$ cat config.mk
export PLATFORM = ihp-sg13g2
export DESIGN_NAME = logic_unit_pipe
export DESIGN_NICKNAME = d
export VERILOG_FILES = /design/src/rtl/logic_unit_pipe.sv
export SDC_FILE = /design/constraint.sdc
export NUM_CORES = 1
export LEC_CHECK = 0
export ABC_CLOCK_PERIOD_IN_PS = 1300
export BUFFER_PORTS_ARGS = -buffer_cell sg13g2_buf_2
export CAP_MARGIN = 20
export CORE_ASPECT_RATIO = 2
export CORE_MARGIN = 25
export CORE_UTILIZATION = 30
export CTS_CLUSTER_DIAMETER = 200
export DETAILED_ROUTE_END_ITERATION = 10
export PLACE_DENSITY = 0.45
export SETUP_SLACK_MARGIN = 0.05
export SYNTH_ARGS = -nofsm -noshare
export SYNTH_HDL_FRONTEND = slang
export SYNTH_SLANG_ARGS = --single-unit
$ cat constraint.sdc
create_clock -name clk -period 1.3 [get_ports clk]
set_input_delay 0.26 -clock clk [delete_from_list [all_inputs] [get_ports clk]]
set_output_delay 0.26 -clock clk [all_outputs]
set_load 0.02 [all_outputs]
$ cat src/rtl/logic_unit_pipe.sv
// logic_unit_pipe: two-stage valid/ready pipelined 8-op bitwise logic unit with zero flag and saturating result count
module logic_unit_pipe #(
  parameter int WIDTH = 8,
  parameter int CNT_W = 8
) (
  input  logic             clk,
  input  logic             rst,
  input  logic             in_valid,
  output logic             in_ready,
  input  logic [WIDTH-1:0] a,
  input  logic [WIDTH-1:0] b,
  input  logic [2:0]       op,
  output logic             out_valid,
  input  logic             out_ready,
  output logic [WIDTH-1:0] y,
  output logic             zero,
  output logic [CNT_W-1:0] op_count
);
  logic             s1_valid;
  logic [WIDTH-1:0] s1_a, s1_b, f;
  logic [2:0]       s1_op;
  logic             en1, en2;
  assign en2      = !out_valid || out_ready;
  assign en1      = !s1_valid || en2;
  assign in_ready = en1;
  always_comb begin
    f = s1_a;
    case (s1_op)
      3'd0:    f = ~(s1_a & s1_b);
      3'd1:    f = s1_a & s1_b;
      3'd2:    f = s1_a | s1_b;
      3'd3:    f = ~(s1_a | s1_b);
      3'd4:    f = s1_a ^ s1_b;
      3'd5:    f = ~(s1_a ^ s1_b);
      3'd6:    f = ~s1_a;
      default: f = s1_a;
    endcase
  end
  always_ff @(posedge clk) begin
    if (rst) begin
      s1_valid <= 1'b0;
      s1_a     <= '0;
      s1_b     <= '0;
      s1_op    <= '0;
    end else if (en1) begin
      s1_valid <= in_valid;
      s1_a     <= a;
      s1_b     <= b;
      s1_op    <= op;
    end
  end
  always_ff @(posedge clk) begin
    if (rst) begin
      out_valid <= 1'b0;
      y         <= '0;
      zero      <= 1'b1;
    end else if (en2) begin
      out_valid <= s1_valid;
      y         <= f;
      zero      <= f == '0;
    end
  end
  always_ff @(posedge clk) begin
    if (rst)
      op_count <= '0;
    else if (out_valid && out_ready && op_count != '1)
      op_count <= op_count + 1'b1;
  end
endmodule

### Word-level counts from Yosys, hierarchy flattened

Index checks and enable logic that the tools add are counted.

| operators by class | value |
|---|---|
| add/sub/neg operators | 1 |
| multiply operators | 0 |
| div/mod/pow operators | 0 |
| magnitude comparators | 0 |
| eq/ne operators | 7 |
| shift-type cells | 0 |
| muxes and demuxes | 1 |
| bitwise gates (word level) | 7 |
| reduce and logical (&&, ||, !) cells | 8 |

Operators by type and width:

| kind | count |
|---|---|
| $pmux 8 s7 | 1 |
| $not 8->8 | 4 |
| $eq 3x3->1 const B | 3 |
| $add 8x1->8 const B | 1 |
| $and 8x8->8 | 1 |
| $logic_not 8->1 | 1 |
| $ne 8x8->1 const B | 1 |
| $or 8x8->8 | 1 |
| $xor 8x8->8 | 1 |
| $eq 3x2->1 const B | 2 |
| $eq 3x1->1 const B | 1 |
| $logic_not 3->1 | 1 |
| $logic_and 1x1->1 | 2 |
| $logic_not 1->1 | 2 |
| $logic_or 1x1->1 | 2 |

| word-level totals | value |
|---|---|
| flip-flop bits (word level) | 38 |
| bits in latches | 0 |
| memory bits (writable) | 0 |
| ROM bits | 0 |
| logic and storage cells | 32 |
| memories kept | 0 |

### Logic depth before layout (Yosys ltp)

Gate-level depths: netlist (run 1).

| depth | value |
|---|---|
| depth after elaboration | 4 |
| gate-level depth with buffers | 7 |
| mapped depth without buffers | 6 |

### Worst setup path before layout (run 1)

OpenSTA, ideal clock, no wires.

| timing path | value |
|---|---|
| kind | register to register |
| from | register op_count[0] |
| to | register op_count[6] |
| setup time | 0.125 ns |
| data arrival time | 0.925 ns |
| required time | 1.175 ns |
| path slack | 0.250 ns |
| cell stages (with the launch flop) | 6 |
| buffers on the path | 0 |
| clock period less this slack | 1.050 ns |
| path through | dfrbpq_1 and3_2 and3_1 and3_2 and4_1 nor3_1 |

| between the ends | value |
|---|---|
| longest elaborated chain between the ends | 2 |
| elaborated cells on any way between the ends | 3 |
| those cells by class | add/sub: 1; eq/ne: 1; reduce/logical: 1 |

RTL lines:

| element | RTL line | RTL |
|---|---|---|
| start, declared | 17 | `output logic [CNT_W-1:0] op_count` |
| start signal, assigned | 67 | `op_count <= op_count + 1'b1;` |
| branches (longest 2 deep; another with $add 8x1->8) | - |  |

Several ways; the timed one is not identified.
A chain may end at the register's enable or synchronous reset.

### Worst setup path after layout (run 1)

| timing path | value |
|---|---|
| from | register s1_op[1] |
| to | register zero |

| between the ends | value |
|---|---|
| longest elaborated chain between the ends | 3 |
| elaborated cells on any way between the ends | 9 |
| those cells by class | eq/ne: 6; mux: 1; reduce/logical: 2 |

RTL lines:

| element | RTL line | RTL |
|---|---|---|
| start, declared | 21 | `logic [2:0] s1_op;` |
| start signal, assigned | 49 | `s1_op <= op;` |
| $eq 3x3->1, or another cell as far along | 28 | `case (s1_op)` |
| $pmux 8 s7 * | 28 |  |
| $logic_not 8->1 * | 60 | `zero <= f == '0;` |
| end signal, assigned | 56 | `zero <= 1'b1;` |
| end signal, assigned | 60 |  |
| end, declared | 16 | `output logic zero,` |

Every way passes the cells marked *; elsewhere a longest branch is shown, timed or not.

==> flow_results.org, run 1 <==
** Finish
- Combined area of the multi-input logic cells :: 1540 sq um
- The repair_antennas step left the layout with diodes totalling 0.
- Total non-filler cell area in the finished layout :: 4500 sq um
- In the final layout, flip-flops and latches occupy 1870 sq um.
- Total of fill cells in the finished design :: 785
- Share of post-route cells with drive strength above 1 :: 0.192
- Final #Nets :: 351
- Compared with the post-synthesis result, the final layout area differs by 25.4%.

** STA
- Post-route fraction of the period consumed by the critical path :: 0.865
- Headroom to the max-slew limit came out at 0.917.
- Worst-case clock skew :: 0.00203 ns
- For the pin with the worst max-slew slack, the measured transition is approximately 0.21 ns.
- Derived from the worst setup path, the maximum achievable clock frequency is roughly 900 MHz.
- Setup repair after global routing missed its margin :: true
- Number of max-fanout violations in the final report :: 0
- Post-route minimum period :: 1.12 ns
- Final setup viols :: 0
- Post-layout worst setup margin :: 0.176 ns
- The final number of hold-violating endpoints came to 0.
- Max-slew violation count :: 0
- Adding up every negative setup slack in the final design gives 0 ns.

** Hold path
- The worst hold path was traced through 3 stages.
- The startpoint identified for the worst hold timing path is in_valid.
- Classification of the worst-slack hold path :: in -> reg
- Endpoint of the worst hold-timing path :: s1_valid

** Global routing
- In the global route stage, overall resource usage came out at 0.0408.
- Sum of overflow across all layers after global routing :: 0
- The first global-routing pass estimated between 10 and 15 mm of wire.
- The number of global-route vias before repair came to 1,653.
- Initial antenna violation count :: 0
- Maximum number of pins on one net before global-route repair :: 9

** Power
- For this design the static power due to leakage is 455 nW.
- Worst vdd ir :: between 7 and 8 mV
- For this design the ratio of total power to cell area is about 600 nW/um^2.

** Clock tree
- Clock root buffer :: sg13g2_buf_8
- For the worst-skew pair, the clock arrives at the later sink with an insertion delay of 0.17 ns.
- Maximum buffer depth of the clock tree :: 2
- After clock tree synthesis, the clock-pin slew on the worst setup and hold paths is 0.03 ns.
- Clock tree from TritonCTS :: built
- CTS H-tree depth :: 3
- Clock tree synthesis inserted a total of 9 buffers.
- Counting every sink on the clock net gives 38.

** Synth
- Summed instance area of the synthesized netlist :: 3590 sq um
- Top post-synthesis cells by area :: sg13g2_dfrbpq_1 52%, sg13g2_nand2_1 11%, sg13g2_a21oi_1 6.3%
- Most frequently used flop master after synthesis :: sg13g2_dfrbpq_1
- Cell type contributing the most total cell area after synthesis :: sg13g2_dfrbpq_1
- Cell with the most instances after synthesis :: sg13g2_nand2_1
- Post-Syn Instances :: 227
- Seq/Total Area, Yosys :: 0.519
- Proportion of netlist area held by the largest area contributor :: 0.519
- After synthesis, the netlist uses 27 different library cells.
- Synth top cells by count :: 56 x sg13g2_nand2_1, 38 x sg13g2_dfrbpq_1, 25 x sg13g2_a21oi_1
- Post-synthesis register bit count :: 38
- Average cell area after synthesis :: ~16 sq um
- For this run, the number of Yosys warnings is 1.

** Critical path
- CP Capture Type :: flop
- Cell Chain, Critical Path :: buf_8 > nor2b_2 > buf_2 > nand2_1 > and3_1 > xnor2_1 > nand4_1 > o21ai_1
- Destination of the worst register-to-register timing path :: zero
- The worst register-to-register path has a depth of 8.
- Critical path data arrival time :: 1.17 ns
- Data required time at the worst endpoint :: 1.35 ns
- Max FO, Critical Path :: 8
- FF-to-FF setup slack :: 0.18 ns
- Critical path type :: reg -> reg
- Cell at the slowest stage of the critical path :: sg13g2_dfrbpq_2
- In this run the critical register-to-register path is launched from s1_op[1].
- On the worst path, the slowest cell contributes a delay of roughly 0.20 ns.
- Type of element launching the critical path :: flop

** Placed design
- Placed inst area :: between 4000 and 5000 sq um
- Gpl congestion :: 0.500
- Port bufs :: 41
- Worst Setup Slack post-DPL :: 0.0466 ns
- DP HPWL :: 5.85 mm

** Routing
- After detailed routing, the number of remaining DRC violations is 0.
- In this run, the number of DRC markers left after iteration 0 of detailed routing was 68.
- TritonRoute pass-1 iters :: 4
- Vias per inst :: roughly 4.8
- The final layout contains routed wiring with a total length of a little over 7 mm.
- After detailed routing, the average wire length per cell comes to 21.8 um.
- Remaining antenna violation count :: 0
- Detailed routing inserted a total of 1,586 vias.

** Flow run
- Across the run, the number of max-cap violations was 0.

** Die
- In this run the vertical extent of the chip is 205 um.
- Core region area :: ~12,000 sq um
- Horizontal die dimension :: 127 um
- The die covers 26,100 sq um.
- Tap cell count :: 0
- Site Rows :: 40
- between 40 and 50 I/O pins were placed.
- For this configuration, the core starts out at a cell density of 0.309.

** Outcome
- The run finished with clean final reports.
cells by family (layout without fill, tap and decap cells):
family | Yosys count | after routing | share of synthesized area
and+or+nand+nor | 109 | 109 | 0.252
AOI/OAI and AO/OA | 50 | 50 | 0.128
DFF | 38 | 38 | 0.519
buffers and inverters | 17 | 81 | 0.0506
xor gates and xnor gates | 12 | 12 | 0.0485
other | 1 | 38 | 0.00202
metrics by stage:
step,cells,hold slack [ns],total power [mW],util
5_1_grt,328,0.243,2.86,0.388
6_report,328,0.256,2.76,0.388
3_5_place_dp,308,0.299,1.93,0.361
2_1_floorplan,264,0.274,1.85,-
4_1_cts,319,0.246,2.78,0.380
3_3_place_gp,308,0.295,1.93,0.361
power breakdown:
group	internal [mW]	total, mW	switching, mW
Sequential	1.66	1.69	0.0302
Combinational	0.114	0.242	0.128
Clock	0.512	0.829	0.317
Total	2.28	2.76	0.475
flip-flops by register name, summed over array words and instances, names as in the netlist:
signal and cells:
s1_op 3, s1_a 8, zero 1, s1_b 8, s1_valid 1, out_valid 1, y 8, op_count 8
layout make-up:
class                   instances  area share
tie cells                      38      0.0613
inverters                       5     0.00605
flip-flops and latches         38       0.415
clock buffers                   9      0.0472
multi-input cells             171       0.342
clock inverters                 2     0.00242
repair buffers                 65       0.126
what timing repair did:
action,CTS,global route
hold buffers,0,0
setup buffers,0,9
endpoints found under the setup margin,1,3
pin swaps,0,6
gates resized for setup,1,5
cells in the final DEF (no fill, tap or decap), types with 4 or more instances in the layout:
cell,Yosys,routed
sg13g2_o21ai_1,23,23
sg13g2_nor2_1,16,16
sg13g2_a21oi_1,25,25
sg13g2_buf_1,6,20
sg13g2_nand2_1,56,56
sg13g2_buf_8,1,10
sg13g2_and3_1,4,4
sg13g2_nor2b_1,16,16
sg13g2_inv_1,5,7
sg13g2_tiehi,1,38
sg13g2_nand3_1,5,5
sg13g2_xor2_1,10,10
sg13g2_buf_2,3,44
sg13g2_dfrbpq_1,38,36
routing by layer:
metal | global-route usage | up-vias | routed length, um
Metal4 | 0 | 0 | 10
Metal1 | - | 946 | -
Metal2 | 0.117 | 636 | 4550
Metal3 | 0.0529 | 4 | 2580
Metal5 | 0 | - | 0
worst max-delay path: cells and delay by family (launching register included):
kind	cells	cell delay, ns
AND/OR/NAND/NOR	4	0.38
buffers and inverters	2	0.21
XOR/XNOR	1	0.11
AO/OA/AOI/OAI	1	0.10
flip-flops	1	0.20
worst max path at each step:
stage	to	slack, ns	cells past startpoint	startpoint
floorplan	op_count[6]	0.25	5	op_count[0]
global placement	zero	0.07	7	s1_op[1]
detailed placement	zero	0.05	7	s1_op[1]
CTS	zero	0.10	7	s1_op[1]
global route	zero	0.05	8	s1_op[1]
finish	zero	0.18	8	s1_op[1]
(Power assumes the default switching activity.)
==> run 2: changes to the inputs <==
- CORE_MARGIN: 25 -> 24
- SLEW_MARGIN: default -> 20
==> flow_results.org, run 2 (synthesis gave the netlist of run 1 again) <==
** Die
- The effective utilization at floorplan was 0.307 (was 0.309).
- The core footprint was 11,700 sq um (was 11,600 sq um).
- Horizontal die dimension :: 125 um (was 127 um)
- Count of boundary I/O pins :: 42 (unchanged)
- Tap cell count :: 0 (unchanged)
- Site Rows :: 40 (unchanged)
- Die Span Y :: 203 um (was 205 um)
- Die Area :: 25,400 sq um (was 26,100 sq um)

** STA
- Max-Slew Margin vs Limit :: 0.871 (was 0.917)
- The sum of negative setup slack is 0 ns (unchanged).
- The final period utilization came to 0.873 (was 0.865).
- The final number of hold-violating endpoints is 0 (unchanged).
- The number of max-fanout violations in the final report came to 0 (unchanged).
- The number of pins exceeding their max-slew limit in the final report came to 0 (unchanged).
- Worst-case clock skew :: 0.00239 ns (was 0.00203 ns)
- The smallest setup slack after layout is 0.165 ns (was 0.176 ns).
- The time the worst path needs with I/O delays and setup came to 1.13 ns (was 1.12 ns).
- The slew of the pin with the lowest slew margin is 0.324 ns (was 0.209 ns).
- The final-report setup violation count is 0 (unchanged).
- Setup repair after global routing missed its margin: false (was true).
- Maximum achievable frequency :: 881 MHz (was 890 MHz)

** Finish
- The share of layout cells above drive strength 1 is 0.203 (was 0.192).
- The growth of design area from synthesis to finish came to 24.6% (was 25.4%).
- Final #Nets :: 348 (was 351)
- The final instance area was 4470 sq um (was 4500 sq um).
- The number of antenna repair diodes is 0 (unchanged).
- Total of fill cells in the finished design :: 801 (was 785)
- Most common cell after layout, fill and taps aside :: sg13g2_nand2_1 (unchanged)
- Highest-count cells in the layout ignoring fill and taps: 56 x sg13g2_nand2_1, 47 x sg13g2_buf_2, 38 x sg13g2_tiehi (was 56 x sg13g2_nand2_1, 44 x sg13g2_buf_2, 38 x sg13g2_tiehi).
- The final non-filler cell total was 325 (was 328).
- The core utilization of the finished layout came to 0.383 (was 0.388).

** Routing
- The final wirelength came to 7.04 mm (was 7.14 mm).
- Remaining antenna violation count :: 0 (unchanged)
- The average vias per placed instance came to 4.97 (was 4.84).
- The violation count after the first detailed-route iteration came to 54 (was 68).
- Total number of vias :: 1,614 (was 1,586)
- WL per Instance :: 21.7 um (was 21.8 um)
- The number of remaining DRC errors is 0 (unchanged).
- The number of iterations in the first detailed-routing pass is 3 (was 4).

** Placed design
- The HPWL after detailed placement came to 5.81 mm (was 5.85 mm).
- Total instance count after detailed placement :: 308 (unchanged)
- Gpl congestion :: 0.500 (about the same)
- The worst setup slack after placement came to 0.0898 ns (was 0.0466 ns).
- Port bufs :: 41 (unchanged)
- The total placed instance area came to 4190 sq um (about the same).

** Power
- The power density of the placed cells was 612 nW/um^2 (was 613 nW/um^2).
- The worst-case vdd ir drop was 3.38 mV (was 7.00 mV).
- The static power due to leakage came to 459 nW (was 455 nW).

** Critical path
- Critical path data arrival time :: 1.18 ns (was 1.17 ns)
- The path type of the worst setup path was reg -> reg (unchanged).
- Data required time at the worst endpoint :: 1.34 ns (was 1.35 ns)
- The top fanout value on the critical path was 7 (was 8).
- The kind of start point of the critical path is a flop (unchanged).
- The kind of capture point of the worst setup path is a flop (unchanged).

** Hold path
- Classification of the worst-slack hold path :: in -> reg (unchanged)

** Clock tree
- Count of hold-fix buffers inserted at cts :: 0 (unchanged)
- Maximum buffer depth of the clock tree :: 2 (unchanged)
- The depth of the CTS H-tree is 3 (unchanged).
- Clock root buffer :: sg13g2_buf_8 (unchanged)
- Clock tree from TritonCTS :: built (unchanged)
- TritonCTS sink count :: 38 (unchanged)
- Number of CTS-inserted buffers :: 9 (unchanged)
- The post-CTS clock slew at the launch and capture registers of the worst setup and hold paths came to 0.03 ns (about the same).
- Clock insertion delay at the later pin of the skew report :: 0.17 ns (about the same)

** Global routing
- The initial antenna violation count came to 0 (unchanged).
- Gr usage total :: 0.0409 (was 0.0408)
- The number of global-route vias before repair came to 1,667 (was 1,653).
- The wire length of the first global-routing pass is 10.9 mm (was 11.2 mm).
- The global-route congestion overflow total was 0 (unchanged).
- Maximum number of pins on one net before global-route repair :: 9 (unchanged)

** Outcome
- Result of the run: completed (unchanged).

** Flow run
- The number of maximum-capacitance constraint violations was 0 (unchanged).
-- run 2: changes by cell type in the layout (fill, tap and decap cells not counted) --
| cell | delta |
|---|---|
| sg13g2_buf_2 | +3 |
| sg13g2_dfrbpq_2 | -1 |
| sg13g2_buf_1 | -5 |
| sg13g2_inv_1 | -1 |
| sg13g2_inv_2 | +1 |
| sg13g2_buf_8 | -1 |
| sg13g2_dfrbpq_1 | +1 |
| sg13g2_nor2_1 | -1 |
| sg13g2_nor2_2 | +1 |
-- run 2: worst paths after layout --
| kind | endpoint | slack [ns] | cells past startpoint | from |
|---|---|---|---|---|
| setup / recovery | zero | 0.17 | 8 | s1_op[1] |
| hold reg to reg | s1_op[0] | 0.30 | 2 | s1_op[0] |
| setup reg to reg | zero | 0.17 | 8 | s1_op[1] |
| hold / removal | op_count[7] | 0.24 | 2 | rst |
-- run 2: layout make-up --
type / count / area (sq um) / area share
flip-flops and latches: 38 / 1860 / 0.417
inverters: 5 / 29.0 / 0.00649
clock buffers: 9 / 212 / 0.0475
multi-input cells: 171 / 1540 / 0.345
tie cells: 38 / 276 / 0.0617
clock inverters: 2 / 10.9 / 0.00244
repair buffers: 62 / 535 / 0.120
-- run 2: repair_timing --
action,CTS,global route
setup endpoints to repair,0,2
setup buffers,0,6
gates resized for setup,0,5
-- run 2: power breakdown --
group / total, mW / internal, mW / switching, mW
combinational: 0.235 / 0.109 / 0.126
sequential: 1.68 / 1.66 / 0.0292
clock: 0.815 / 0.512 / 0.303
total: 2.74 / 2.28 / 0.459
-- run 2: worst max-delay path, stage by stage (launching register included) --
cell	delay [ns]
sg13g2_dfrbpq_1	0.19
sg13g2_buf_2	0.11
sg13g2_nor2b_2	0.12
sg13g2_buf_1	0.12
sg13g2_o21ai_1	0.06
sg13g2_nand2_1	0.05
sg13g2_xor2_1	0.13
sg13g2_nand4_1	0.13
sg13g2_o21ai_1	0.09
-- run 2: metal layers --
| layer | share of wire | track usage | vias up | wire length [um] |
|---|---|---|---|---|
| Metal1 | - | - | 942 | - |
| Metal2 | 0.62 | 0.115 | 666 | 4360 |
| Metal3 | 0.38 | 0.0549 | 6 | 2660 |
| Metal4 | 0.0035 | 0 | 0 | 25 |
| Metal5 | 0 | 0 | - | 0 |
-- run 2: metrics by stage --
| step | power, mW | hold slack [ns] |
|---|---|---|
| global route | 2.85 | 0.226 |
| floorplan | 1.85 | 0.274 |
| CTS | 2.77 | 0.229 |
| global placement | 1.93 | 0.285 |
| detailed placement | 1.93 | 0.290 |
| finish | 2.74 | 0.237 |
==> run 3: changes to the inputs <==
- PLACE_DENSITY: 0.45 -> default
==> flow_results.org, run 3 (synthesis gave the netlist of run 1 again) <==
** Global routing
- The initial antenna violation count was 0 (unchanged).
- Vias in the first global route :: 1,676 (was 1,667)
- The global-route usage over all layers is 0.0401 (was 0.0409).
- The global-route congestion overflow total is 0 (unchanged).
- Global-route wire length before repair :: 10.8 mm (was 10.9 mm)
- The maximum number of pins on one net before global-route repair came to 9 (unchanged).

** Clock tree
- CTS clk-pin slew, worst paths :: 0.03 ns (about the same)
- The cell at the root of the clock tree was sg13g2_buf_8 (unchanged).
- The number of buffers on the longest clock path is 2 (unchanged).
- TritonCTS sink count :: 38 (unchanged)
- The depth of the CTS H-tree was 3 (unchanged).
- The total clock buffers created by CTS is 9 (unchanged).
- The insertion delay of the later-clocked pin in the worst-skew pair was 0.17 ns (about the same).
- The hold buffer count at cts came to 0 (unchanged).
- Clock tree from TritonCTS :: built (unchanged)

** Critical path
- The required arrival time at the worst endpoint was 1.34 ns (about the same).
- Cell Chain, Critical Path :: nor2b_2 > o21ai_1 > nand2_1 > xor2_1 > nand4_1 > o21ai_1 (was buf_2 > nor2b_2 > buf_1 > o21ai_1 > nand2_1 > xor2_1 > nand4_1 > o21ai_1)
- The number of cells on the worst reg-to-reg path came to 6 (was 8).
- Critical path's largest stage delay :: 0.23 ns (was 0.19 ns)
- The highest-delay cell along the critical path was sg13g2_nor2b_2 (was sg13g2_dfrbpq_1).
- CP Capture Type :: flop (unchanged)
- The destination of the worst register-to-register timing path is zero (unchanged).
- Critical path type :: reg -> reg (unchanged)
- Cell repeated most along the worst path :: sg13g2_o21ai_1 (unchanged)
- Max FO, Critical Path :: 8 (was 7)
- Critical path data arrival time :: 1.17 ns (was 1.18 ns)
- Origin of the critical flop-to-flop path :: s1_op[2] (was s1_op[1])
- The reg-to-reg setup timing slack was 0.17 ns (about the same).
- Type of element launching the critical path :: flop (unchanged)

** Hold path
- The type of the most critical hold path was in -> reg (unchanged).
- Worst Hold Launch :: op[2] (was rst)
- Worst hold path depth :: 3 (was 2)
- The worst min-delay path endpoint was s1_op[2] (was op_count[7]).

** Finish
- Fin cells :: 326 (was 325)
- Total non-filler cell area in the finished layout :: 4490 sq um (was 4470 sq um)
- The growth of design area from synthesis to finish came to 25.1% (was 24.6%).
- Most common cell after layout, fill and taps aside :: sg13g2_nand2_1 (unchanged)
- Highest-count cells in the layout ignoring fill and taps: 56 x sg13g2_nand2_1, 44 x sg13g2_buf_2, 38 x sg13g2_tiehi (was 56 x sg13g2_nand2_1, 47 x sg13g2_buf_2, 38 x sg13g2_tiehi).
- Share of post-route cells with drive strength above 1 :: 0.190 (was 0.203)
- Final #Nets :: 349 (was 348)
- Count of antenna diodes in the layout :: 0 (unchanged)

** Power
- The overall power of the completed layout came to 2.74 mW (about the same).
- The worst-case vdd ir drop was 2.65 mV (was 3.38 mV).
- The static power due to leakage is 460 nW (was 459 nW).
- Pwr/cell area :: 611 nW/um^2 (was 612 nW/um^2)

** STA
- The sum of negative setup slack was 0 ns (unchanged).
- The number of pins exceeding their max-slew limit in the final report is 0 (unchanged).
- Total count of hold-check failures in the final report :: 0 (unchanged)
- The number of max-fanout violations in the final report came to 0 (unchanged).
- Setup repair after global routing missed its margin: false (unchanged).
- Post-route fraction of the period consumed by the critical path :: 0.866 (was 0.873)
- Max-Slew Margin vs Limit :: 0.876 (was 0.871)
- Post-route minimum period :: 1.13 ns (about the same)
- The final-report setup violation count was 0 (unchanged).
- Transition time of the tightest slew-check pin :: 0.311 ns (was 0.324 ns)
- Worst-case clock skew :: 0.00230 ns (was 0.00239 ns)
- The peak clock frequency supported by timing is 888 MHz (was 881 MHz).
- Worst hold slack :: 0.262 ns (was 0.237 ns)

** Routing
- Total number of vias :: 1,662 (was 1,614)
- Vias per inst :: 5.10 (was 4.97)
- The number of remaining DRC errors was 0 (unchanged).
- The count of antenna-violating nets left after detailed routing was 0 (unchanged).
- TritonRoute pass-1 iters :: 4 (was 3)
- Total Routed Length :: 6.97 mm (was 7.04 mm)
- DR iter-0 viols :: 62 (was 54)
- The average routed wire per standard cell came to 21.4 um (was 21.7 um).

** Die
- The die outline width was 125 um (unchanged).
- Die Area :: 25,400 sq um (unchanged)
- The core footprint is 11,700 sq um (unchanged).
- Die Span Y :: 203 um (unchanged)
- The effective utilization at floorplan was 0.307 (unchanged).
- Site Rows :: 40 (unchanged)
- Tap cell count :: 0 (unchanged)
- The number of placed I/O pins was 42 (unchanged).

** Placed design
- The number of placed instances, taps included is 312 (was 308).
- The HPWL after detailed placement came to 5.82 mm (was 5.81 mm).
- The count of input and output buffers came to 41 (unchanged).
- Placed inst area :: 4210 sq um (was 4190 sq um)
- Gpl congestion :: 0.491 (was 0.500)

** Outcome
- Result of the run :: completed (unchanged)

** Flow run
- Reported max-cap violation count :: 0 (unchanged)
## run 3: changes by cell type in the layout (fill, tap and decap cells not counted), sizes merged
cell,previous run,this run
buf,71,72
## run 3: per-layer routing
metal	wire length [um]	global-route usage
Metal5	0	0
Metal4	125	0
Metal3	2300	0.0457
Metal2	4550	0.124
## run 3: how the worst max path moves through the flow
stage / from / end / depth (start not counted)
after floorplan: op_count[0] / op_count[6] / 5
after global placement: out_ready / s1_b[7] / 7
after detailed placement: out_ready / s1_b[7] / 7
after CTS: s1_op[1] / zero / 6
after global routing: s1_op[2] / zero / 6
final: s1_op[2] / zero / 6
## run 3: worst max-delay path: cells and delay by family (launching register included)
family	cells	cell delay (ns)
xor+xnor	1	0.14
compound gates	2	0.20
flops	1	0.22
simple gates	3	0.44
## run 3: per-stage QoR
step / worst slack [ns] / util
2_1_floorplan: 0.250 / -
3_5_place_dp: 0.120 / 0.361
5_1_grt: 0.0652 / 0.384
6_report: 0.174 / 0.384
4_1_cts: 0.115 / 0.380
3_3_place_gp: 0.148 / 0.361
## run 3: layout make-up
cell class | instances | area, sq um
clock buffers | 9 | 212
fillers | 793 | 7200
repair buffers | 63 | 561
tie cells | 38 | 276
inverters | 5 | 27.2
clock inverters | 2 | 10.9
multi-input cells | 171 | 1540
flip-flops and latches | 38 | 1860
## run 3: timing repair
item,CTS,global route
endpoints found under the hold margin,0,0
endpoints found under the setup margin,0,1
resized for setup,0,3
setup buffers,0,3
## run 3: power by group
part	switching (mW)	internal (mW)	total [mW]
registers	0.0315	1.66	1.69
logic	0.128	0.114	0.241
clock network	0.304	0.511	0.816
total	0.464	2.28	2.74
